**src/rtl/load_register.sv**
```systemverilog
// Width-parameterised storage register with store enable and synchronous reset.
// o always reflects the stored word; d/st only act at a rising clk edge.
module load_register #(
    parameter int                   BUS_WIDTH   = 8,
    parameter logic [BUS_WIDTH-1:0] RESET_VALUE = '0
) (
    input  logic                 st,
    input  logic [BUS_WIDTH-1:0] d,
    input  logic                 clk,
    output logic [BUS_WIDTH-1:0] o,
    input  logic                 rst
);

    logic [BUS_WIDTH-1:0] data_reg;

    // Reset takes priority over store; with neither asserted the word holds.
    always_ff @(posedge clk) begin
        if (rst) begin
            data_reg <= RESET_VALUE;
        end else if (st) begin
            data_reg <= d;
        end
    end

    assign o = data_reg;

endmodule

```
**config.mk**
```make
export PLATFORM = asap7
export DESIGN_NAME = load_register
export DESIGN_NICKNAME = d
export VERILOG_FILES = /design/src/rtl/load_register.sv
export SDC_FILE = /design/constraint.sdc
export NUM_CORES = 1
export LEC_CHECK = 0
export ABC_AREA = 1
export BUFFER_PORTS_ARGS = -buffer_cell BUFx2_ASAP7_75t_R
export CAP_MARGIN = 10
export CORE_AREA = 1 1 5.1 5.3
export CORNER = BC
export CTS_CLUSTER_SIZE = 30
export DETAILED_ROUTE_END_ITERATION = 6
export DIE_AREA = 0 0 6.1 6.3
export GPL_TIMING_DRIVEN = 0
export PLACE_DENSITY = 0.68
export SLEW_MARGIN = 20
export SYNTH_ARGS = -nofsm -noshare
export SYNTH_HDL_FRONTEND = slang
export SYNTH_SLANG_ARGS = --single-unit
```
**constraint.sdc**
```tcl
# times in ps, capacitances in fF
create_clock -name clk -period 80 [get_ports clk]
set_clock_uncertainty 10 [all_clocks]
set_input_delay 8 -clock clk [delete_from_list [all_inputs] [get_ports clk]]
set_output_delay 8 -clock clk [all_outputs]
set_load 10 [all_outputs]
```
==> impl_results.md, run 1 <==
- Status: finished with violations
- Failing checks: setup timing
- Via count: 518
- Fmax: 8820 MHz
- GRT overflow: 0
- Max IR drop VDD: 10.2 mV
- CP Data Arrival Time: roughly 95 ps
- DR WL M3: ~61 microns
- Post-Syn Area: between 6 and 7 sq um
- Clock insertion delay at the later pin of the skew report: roughly 27 ps
- Die height: 6.30 microns
- Area delta synth->final: 88.3%
- WL M4: about 9 microns
- Clock sinks: 8
- Die Wd: around 6.1 microns
- Ys async rst share: 0%
- Distinct cells, synth: 7
- Compound-gate portion of the synthesized area: between 10 and 15%
- Max FFs per register: 8
- Vias per Instance: just over 4
- Port Buf Inserts: 17
- Nets: 110
- GPL Wtd Cong: roughly 0.46
- Placed Cells: 90
- CTS tree: done
- CTS Buf Count: 3
- Simple-gate portion of the synthesized area: 34.8%
- Max clock buf depth: 2
- Initial Utilization: between 40% and 50%
- Htree depth: 1
- HPWL after DPL: slightly below 80 microns
- Worst setup EP type: primary output
- First-pass GRT wire length: approximately 220 microns
- Reg clk slew, reported paths: around 12 ps
- Pre-antenna DRT Iters: 2
- Wirelength per Cell: approximately 0.93 microns
- Post-Synthesis Net Count: 54
- CP Data Required Time: between 60 and 70 ps
- Final cell count without fillers: roughly 130
- Final ANT Viol Nets: 0
- Fraction of layout cells with a size suffix above 1: a little over four fifths
- Final hold violations: 0
- # DRC: 0
- Vias in the first global route: ~600
- Die ar.: between 30 and 40 sq um
- Share of the synthesized area in the top cell type: a little over a third
- Startpoint Class: flip-flop
- Sequential share of the synthesized area: around a third
- Fin crit share: 142%
- Top Metal Used: M5
- Pleak: ~7.7 nW
- Diode count: 0
- Xor/xnor share of the synthesized area: 0%
- Final setup violation count: 16
- RSZ-0062 raised after global routing: true
- Worst Max-Slew Pin Slew: a little over 40 ps
- Top-Level Pins: 19
- Gate Count Post-Synth: 43
- Root Driver: BUFx2
- Main synth FF type: DFFHQNx1
- HP Class: in -> reg
- Setup CP Type: reg -> out
- Headroom to the max-slew limit: 87.4%
- Crit path time final: 113 ps
- Syn Area/Cell: approximately 0.16 sq um
- Worst slack, placed: -11.2 ps
- Max Cap Viol: 0
- Power Density: roughly 37000 nW/um^2
- Std cell rows: 15
- Slack of the critical path: -33.3 ps
- Commonest cells post-synth: NOR2x2 (16), DFFHQNx1 (8), INVx1 (8), OAI21x1 (8)
- Largest family of logic cells by synthesized area: simple AND/OR/NAND/NOR gates
- CP max FO: 2
- Final Max Slew Viols: 0
- Global-route usage over all layers: 4.69%
- Setup TNS: -382 ps
- Initial DRC Count: 6
- Core area: around 16 sq um
- Ranking of synthesized cells by area: DFFHQNx1 (35%), NOR2x2 (35%), OAI21x1 (14%)
- Yosys warns: 1
- DRT M2 WL: 34 microns
- Adder-Cell Fraction of Synth Area: 0%
- Pin count of the biggest net entering global routing: 10
- Drt total wl: about 120 microns
- PnR Total Power: around 470 uW
- Top-count cell post-synth: NOR2x2
- Flops & latches, synth: 8
- Post-synth top area cell: DFFHQNx1
## worst max-delay path, cell delays in order (launching register included)
cell and delay [ps]:
DFFHQNx1 41, INVx3 9, BUFx6f 16
## through the flow
step / cell area (sq um) / util [%] / hold WS (ps)
after floorplan: 6.94 / - / 1.51
after global placement: 9.05 / 55.2 / 15.7
after detailed placement: 9.05 / 55.2 / 16.0
after CTS: 12.4 / 75.4 / 4.85
after global routing: 12.6 / 77.0 / 5.30
final: 12.6 / 77.0 / 5.41
## cells in the final DEF (no fill, tap or decap)
cell	instances
BUFx2	38
DFFHQNx1	8
BUFx12f	1
OAI21x1	8
BUFx6f	11
CKINVDCx16	1
BUFx3	5
NOR2x2	16
INVx3	8
INVx2	1
## kinds of logic after synthesis
group           Yosys count
compound gates            8
buf+inv                  11
flops                     8
simple gates             16
## metal layers
| metal | GRT usage [%] | up-vias |
|---|---|---|
| M4 | 2.29 | 13 |
| M5 | 4.24 | 0 |
| M2 | 7.27 | 249 |
| M1 | - | 234 |
| M7 | 0 | - |
| M6 | 0 | 0 |
| M3 | 9.28 | 22 |
## report_power, final
group | internal, mW | switching (mW)
sequential | 0.161 | 0.00771
clock | 0.0503 | 0.0530
combinational | 0.0957 | 0.105
total | 0.307 | 0.166
## worst paths after layout
check        from   end  slack, ps  cells after the start
min            st  o[3]          5                      4
min reg2reg  o[3]  o[3]         51                      4
max reg2reg  o[6]  o[6]        -17                      4
max          o[6]  o[6]        -33                      2
## layout make-up
class                   count  area (sq um)
repair buffers             51          4.59
fillers                    94          3.78
multi-input cells          24          3.27
flip-flops and latches      8          2.33
inverters                  10          1.08
well taps                  30         0.875
plain buffers               1         0.262
clock buffers               3         0.219
## what timing repair did
action	CTS	global route
resized for setup	24	3
hold endpoints to repair	8	0
hold buffers	26	0
setup buffers	7	4
pin swaps	14	11
setup endpoints to repair	16	16
gates cloned	0	0
No activity file was read; power rests on OpenSTA's default activity.
==> run 2: changes to the inputs <==
--- a/config.mk
+++ b/config.mk
@@ -15,6 +15,7 @@
 export DIE_AREA = 0 0 6.1 6.3
 export GPL_TIMING_DRIVEN = 0
 export PLACE_DENSITY = 0.68
+export RECOVER_POWER = 100
 export SLEW_MARGIN = 20
 export SYNTH_ARGS = -nofsm -noshare
 export SYNTH_HDL_FRONTEND = slang
==> constraint.sdc (replaced) <==
# times in ps, capacitances in fF
create_clock -name clk -period 80 [get_ports clk]
set_clock_uncertainty 10 [all_clocks]
set_input_delay 0 -clock clk [delete_from_list [all_inputs] [get_ports clk]]
set_output_delay 0 -clock clk [all_outputs]
set_load 10 [all_outputs]
==> run 2 against run 1 <==
  * The run still ends with setup timing unresolved
  * Die area did not move
  * Design area fell by 0.23%
  * First-iteration DRC count fell by 67%
  * Sequential share of layout area barely moved
  * Total power fell by 0.27%
  * Final cell count rose by 1.6%
  * Sequential cell count did not move
  * Non-clock buffer count rose by 2
  * Sequential power barely moved
  * Clock power barely moved
  * Fmax rose by 9.2%
  * Via count rose by 5.2%
==> impl_results.md, run 2 (same netlist as run 1, synthesis figures left out) <==
- Final ANT Viol Nets: 0 (unchanged)
- Max Cap Viol: 0 (unchanged)
- Most frequent cells in the layout: BUFx2 (40), NOR2x2 (16) (was BUFx2 (38), NOR2x2 (16), BUFx6f (11))
- Max FFs per register: 8 (unchanged)
- Status: finished with violations (unchanged)
- Max clock buf depth: 2 (unchanged)
- Reg clk slew, reported paths: 12 ps (about the same)
- Setup TNS: -311 ps (was -382 ps)
- Clk pwr share: 21.9% (was 21.8%)
- Area delta synth->final: 87.8% (was 88.3%)
- Die ar.: 38.4 sq um (unchanged)
- CP max FO: 2 (unchanged)
- Max IR drop VDD: 10.4 mV (was 10.2 mV)
- Port Buf Inserts: 17 (unchanged)
- Power Density: 37500 nW/um^2 (about the same)
- Via count: 545 (was 518)
- Initial Utilization: 40.9% (unchanged)
- Wirelength per Cell: 0.977 microns (was 0.929 microns)
- Root Driver: BUFx2 (unchanged)
- Fin crit share: 130% (was 142%)
- Slack of the critical path: -23.8 ps (was -33.3 ps)
- # DRC: 0 (unchanged)
- HPWL after DPL: 77 microns (unchanged)
- Multi-input gate area: 3.27 sq um (unchanged)
- Vias in the first global route: 617 (was 610)
- Top-Level Pins: 19 (unchanged)
- RSZ-0062 raised after global routing: true (unchanged)
- Die height: 6.30 microns (unchanged)
- Vias per Instance: 4.22 (was 4.08)
- Failing checks: setup timing (unchanged)
- WHS: 2.39 ps (was 5.41 ps)
- Startpoint Class: flip-flop (unchanged)
- First-pass GRT wire length: 236 microns (was 217 microns)
- GRT overflow: 0 (unchanged)
- Initial DRC Count: 2 (was 6)
- CTS Buf Count: 3 (unchanged)
- Design Area, Final: 12.6 sq um (about the same)
- Int Pwr: 306 uW (was 307 uW)
- PnR Total Power: 472 uW (was 473 uW)
- Core area: 16.4 sq um (unchanged)
- Final setup violation count: 16 (unchanged)
- Setup crit start: o[0] (was o[6])
- Worst R2R End: o[7] (was o[6])
- Diode count: 0 (unchanged)
- Pleak: 7.56 nW (was 7.69 nW)
- Filler cell count: 92 (was 94)
- GPL Wtd Cong: 0.461 (unchanged)
- Crit path time final: 104 ps (was 113 ps)
- Headroom to the max-slew limit: 87.5% (was 87.4%)
- Final hold violations: 0 (unchanged)
- CP Data Arrival Time: 94 ps (was 95 ps)
- Setup CP Type: reg -> out (unchanged)
- Fmax: 9630 MHz (was 8820 MHz)
- End of the critical path: o[0] (was o[6])
- Sw power: 166 uW (about the same)
- Die Wd: 6.10 microns (unchanged)
- Drt total wl: 126 microns (was 118 microns)
- Fraction of layout cells with a size suffix above 1: 83.8% (was 83.5%)
- Final Max Slew Viols: 0 (unchanged)
- Clock insertion delay at the later pin of the skew report: 28 ps (was 27 ps)
- Pre-antenna DRT Iters: 2 (unchanged)
- Combinational power share: 42.2% (was 42.4%)
- Most common cell after layout, fill and taps aside: BUFx2 (unchanged)
- Std cell rows: 15 (unchanged)
- Worst R2R Setup Slack: -16 ps (was -17 ps)
- FF+latch area: 2.33 sq um (unchanged)
- CTS tree: done (unchanged)
- Worst reg2reg startpoint: o[7] (was o[6])
- Global-route usage over all layers: 5.04% (was 4.69%)
- Worst setup EP type: primary output (unchanged)
- Worst slack, placed: -8.41 ps (was -11.2 ps)
- Clock sinks: 8 (unchanged)
- Reg2reg path depth: 4 (unchanged)
- Pin count of the biggest net entering global routing: 10 (unchanged)
- Reg power frac: 35.8% (about the same)
- Worst Max-Slew Pin Slew: 39.9 ps (was 40.4 ps)
- HP Class: in -> reg (unchanged)
- Nets: 112 (was 110)
- CP Data Required Time: 70 ps (was 62 ps)
- Post-DP Area: 9.05 sq um (unchanged)
- Sw Share: 35.1% (was 35.0%)
- Htree depth: 1 (unchanged)
## run 2: critical path: stages (launching register included)
cell	delay, ps
DFFHQNx1	40
INVx3	9
BUFx6f	16
## run 2: layout make-up
cell class / instances / area share [%]
inverter: 10 / 8.56
buffer: 1 / 2.08
timing repair buffer: 53 / 36.2
clock buffer: 3 / 1.74
sequential: 8 / 18.5
tap: 30 / 6.94
multi-input combinational: 24 / 25.9
## run 2: per-stage QoR
step / std cells / utilization (%)
floorplan: 43 / -
global route: 129 / 76.8
global placement: 90 / 55.2
detailed placement: 90 / 55.2
finish: 129 / 76.8
CTS: 128 / 76.3
## run 2: how the worst min path moves through the flow
| stage | from | endpoint | cells after the start |
|---|---|---|---|
| 5_1_grt | rst | o[3] | 5 |
| 6_report | rst | o[3] | 5 |
| 3_3_place_gp | d[6] | o[6] | 3 |
| 4_1_cts | rst | o[2] | 5 |
| 3_5_place_dp | d[7] | o[7] | 3 |
| 2_1_floorplan | d[0] | o[0] | 2 |
## run 2: power groups by stage
stage               sequential [mW]  clock, mW  combinational [mW]
floorplan                     0.173          0               0.105
CTS                           0.169      0.104               0.197
detailed placement            0.173          0               0.134
finish                        0.169      0.103               0.199
global placement              0.173          0               0.134
global route                  0.169      0.111               0.206
## run 2: timing repair
action | 4_1_cts | 5_1_grt
setup endpoints to repair | 16 | 16
hold buffers | 28 | 0
gates resized for setup | 24 | 0
pin swaps | 14 | 8
setup buffers | 7 | 1
endpoints found under the hold margin | 8 | 0
## run 2: layer usage
layer / vias to the layer above / share of wire [%] / GRT usage, % / routed length (microns)
M7: - / 0 / 0 / 0
M2: 270 / 31 / 8.81 / 39
M6: 0 / 0 / 0 / 0
M4: 13 / 7.1 / 2.29 / 9
M5: 0 / 10 / 4.24 / 13
M3: 24 / 51 / 9.52 / 64
M1: 238 / - / - / -
==> run 3: changes to the inputs <==
--- a/config.mk
+++ b/config.mk
@@ -14,7 +14,7 @@
 export DETAILED_ROUTE_END_ITERATION = 6
 export DIE_AREA = 0 0 6.1 6.3
 export GPL_TIMING_DRIVEN = 0
-export PLACE_DENSITY = 0.68
+export PLACE_DENSITY_LB_ADDON = 0.15
 export RECOVER_POWER = 100
 export SLEW_MARGIN = 20
 export SYNTH_ARGS = -nofsm -noshare
==> run 3 against run 2 <==
  * The flow still finishes with violations (setup timing)
  * Combinational power is essentially flat
  * Design area grew 1.2%
  * Total power shrank 0.52%
  * Clock power shrank 4%
  * Fmax grew 0.22%
  * Global-route usage shrank 0.44 points
  * Worst setup slack gained 0.23 ps
  * Critical path type unchanged
  * Critical endpoint is now o[7]
==> impl_results.md, run 3 (same netlist as run 1, synthesis figures left out) <==
- Final ANT Viol Nets: 0 (unchanged)
- Vias in the first global route: 572 (was 617)
- # DRC: 0 (unchanged)
- Vias per Instance: 3.98 (was 4.22)
- Sw Share: 34.5% (was 35.1%)
- Max IR drop VDD: 9.22 mV (was 10.4 mV)
- Reg power frac: 36.1% (was 35.8%)
- Final Max Slew Viols: 0 (unchanged)
- Clock insertion delay at the later pin of the skew report: 27 ps (was 28 ps)
- Final cell count without fillers: 131 (was 129)
- Reg clk slew, reported paths: 11 ps (was 12 ps)
- HP Class: in -> reg (unchanged)
- Power Density: 36800 nW/um^2 (was 37500 nW/um^2)
- RSZ-0062 raised after global routing: true (unchanged)
- Fin crit share: 130% (about the same)
- Area delta synth->final: 90.0% (was 87.8%)
- Wirelength per Cell: 0.962 microns (was 0.977 microns)
- GRT overflow: 0 (unchanged)
- Final setup violation count: 16 (unchanged)
- Port Buf Inserts: 17 (unchanged)
- Pin count of the biggest net entering global routing: 10 (unchanged)
- First-pass GRT wire length: 222 microns (was 236 microns)
- Fraction of layout cells with a size suffix above 1: 84.2% (was 83.8%)
- Placed Cells: 90 (unchanged)
- Sw power: 162 uW (was 166 uW)
- Htree depth: 1 (unchanged)
- Max clock buf depth: 2 (unchanged)
- Slack of the critical path: -23.6 ps (was -23.8 ps)
- Worst slack, placed: -8.52 ps (was -8.41 ps)
- Diode count: 0 (unchanged)
- Setup TNS: -311 ps (about the same)
- Clk pwr share: 21.1% (was 21.9%)
- Crit path time final: 104 ps (about the same)
- CP max FO: 2 (unchanged)
- Pre-antenna DRT Iters: 2 (unchanged)
- GPL Wtd Cong: 0.467 (was 0.461)
- Combinational power share: 42.8% (was 42.2%)
- Top-Level Pins: 19 (unchanged)
- WL M4: 13 microns (was 9 microns)
- CTS Buf Count: 3 (unchanged)
- Std cell rows: 15 (unchanged)
- Initial Utilization: 40.9% (unchanged)
- Status: finished with violations (unchanged)
- Nets: 114 (was 112)
- Drt total wl: 126 microns (unchanged)
- Max FFs per register: 8 (unchanged)
- Die ar.: 38.4 sq um (unchanged)
- Int Pwr: 308 uW (was 306 uW)
- Worst setup EP type: primary output (unchanged)
- Global-route usage over all layers: 4.60% (was 5.04%)
- Most frequent cells in the layout: BUFx2 (42), NOR2x2 (16) (was BUFx2 (40), NOR2x2 (16))
- Worst Max-Slew Pin Slew: 39.6 ps (was 39.9 ps)
- Setup CP Type: reg -> out (unchanged)
- Initial DRC Count: 5 (was 2)
- CP Data Arrival Time: 94 ps (about the same)
- Startpoint Class: flip-flop (unchanged)
- DRT M2 WL: 43 microns (was 39 microns)
- Core area: 16.4 sq um (unchanged)
- HPWL after DPL: 74.7 microns (was 77 microns)
- Failing checks: setup timing (unchanged)
- CP Data Required Time: 70 ps (about the same)
- Clock sinks: 8 (unchanged)
- Fmax: 9650 MHz (was 9630 MHz)
- Headroom to the max-slew limit: 87.6% (was 87.5%)
- Final hold violations: 0 (unchanged)
- DR WL M3: 59 microns (was 64 microns)
- Pleak: 7.65 nW (was 7.56 nW)
- Die height: 6.30 microns (unchanged)
- Die Wd: 6.10 microns (unchanged)
- FF+latch area: 2.33 sq um (unchanged)
- Filler cell count: 88 (was 92)
- Max Cap Viol: 0 (unchanged)
- CTS tree: done (unchanged)
- Multi-input gate area: 3.27 sq um (unchanged)
- Via count: 521 (was 545)
- Most common cell after layout, fill and taps aside: BUFx2 (unchanged)
- Root Driver: BUFx2 (unchanged)
-- run 3: cell count changes in the layout (fill, tap and decap cells not counted) --
cell	change
BUFx2	+2
-- run 3: worst paths after layout --
| check | startpoint | to | slack [ps] | cells past startpoint |
|---|---|---|---|---|
| max | o[7] | o[7] | -24 | 2 |
| min | rst | o[0] | 3 | 5 |
| max reg2reg | o[1] | o[1] | -17 | 4 |
| min reg2reg | o[0] | o[0] | 54 | 4 |
-- run 3: cell type report --
type,count,share of cell area [%]
plain buffers,1,2.06
flip-flops and latches,8,18.3
clock buffers,3,1.72
multi-input cells,24,25.6
well taps,30,6.86
inverters,10,8.47
repair buffers,55,37.0
-- run 3: critical path, cell delays in order (launching register included) --
cell	delay, ps
DFFHQNx1	40
INVx3	9
BUFx6f	16
-- run 3: what timing repair did --
item | CTS | global route
endpoints found under the setup margin | 16 | 16
setup buffers | 8 | 0
hold buffers | 27 | 3
endpoints found under the hold margin | 8 | 2
gates resized for setup | 24 | 0
pin swaps | 16 | 6
-- run 3: stage by stage --
step | power, mW | area [sq um] | utilization, % | hold slack [ps]
after floorplan | 0.278 | 6.94 | - | -6.49
after global placement | 0.307 | 9.05 | 55.2 | 7.76
after detailed placement | 0.308 | 9.05 | 55.2 | 7.94
after CTS | 0.468 | 12.5 | 76.4 | 0.121
after global routing | 0.484 | 12.7 | 77.7 | 3.91
final | 0.469 | 12.7 | 77.7 | 3.27
-- run 3: per-layer routing --
layer	track usage [%]	part of all wire (%)
M2	7.90	34
M3	9.28	47
M4	3.33	10
M5	2.07	6.3
M6	0	0
M7	0	0
-- run 3: power by group through the flow --
stage	clock network, mW	registers (mW)	logic [mW]
2_1_floorplan	0	0.173	0.105
3_3_place_gp	0	0.173	0.134
3_5_place_dp	0	0.173	0.134
4_1_cts	0.102	0.169	0.198
5_1_grt	0.107	0.170	0.207
6_report	0.0989	0.169	0.201
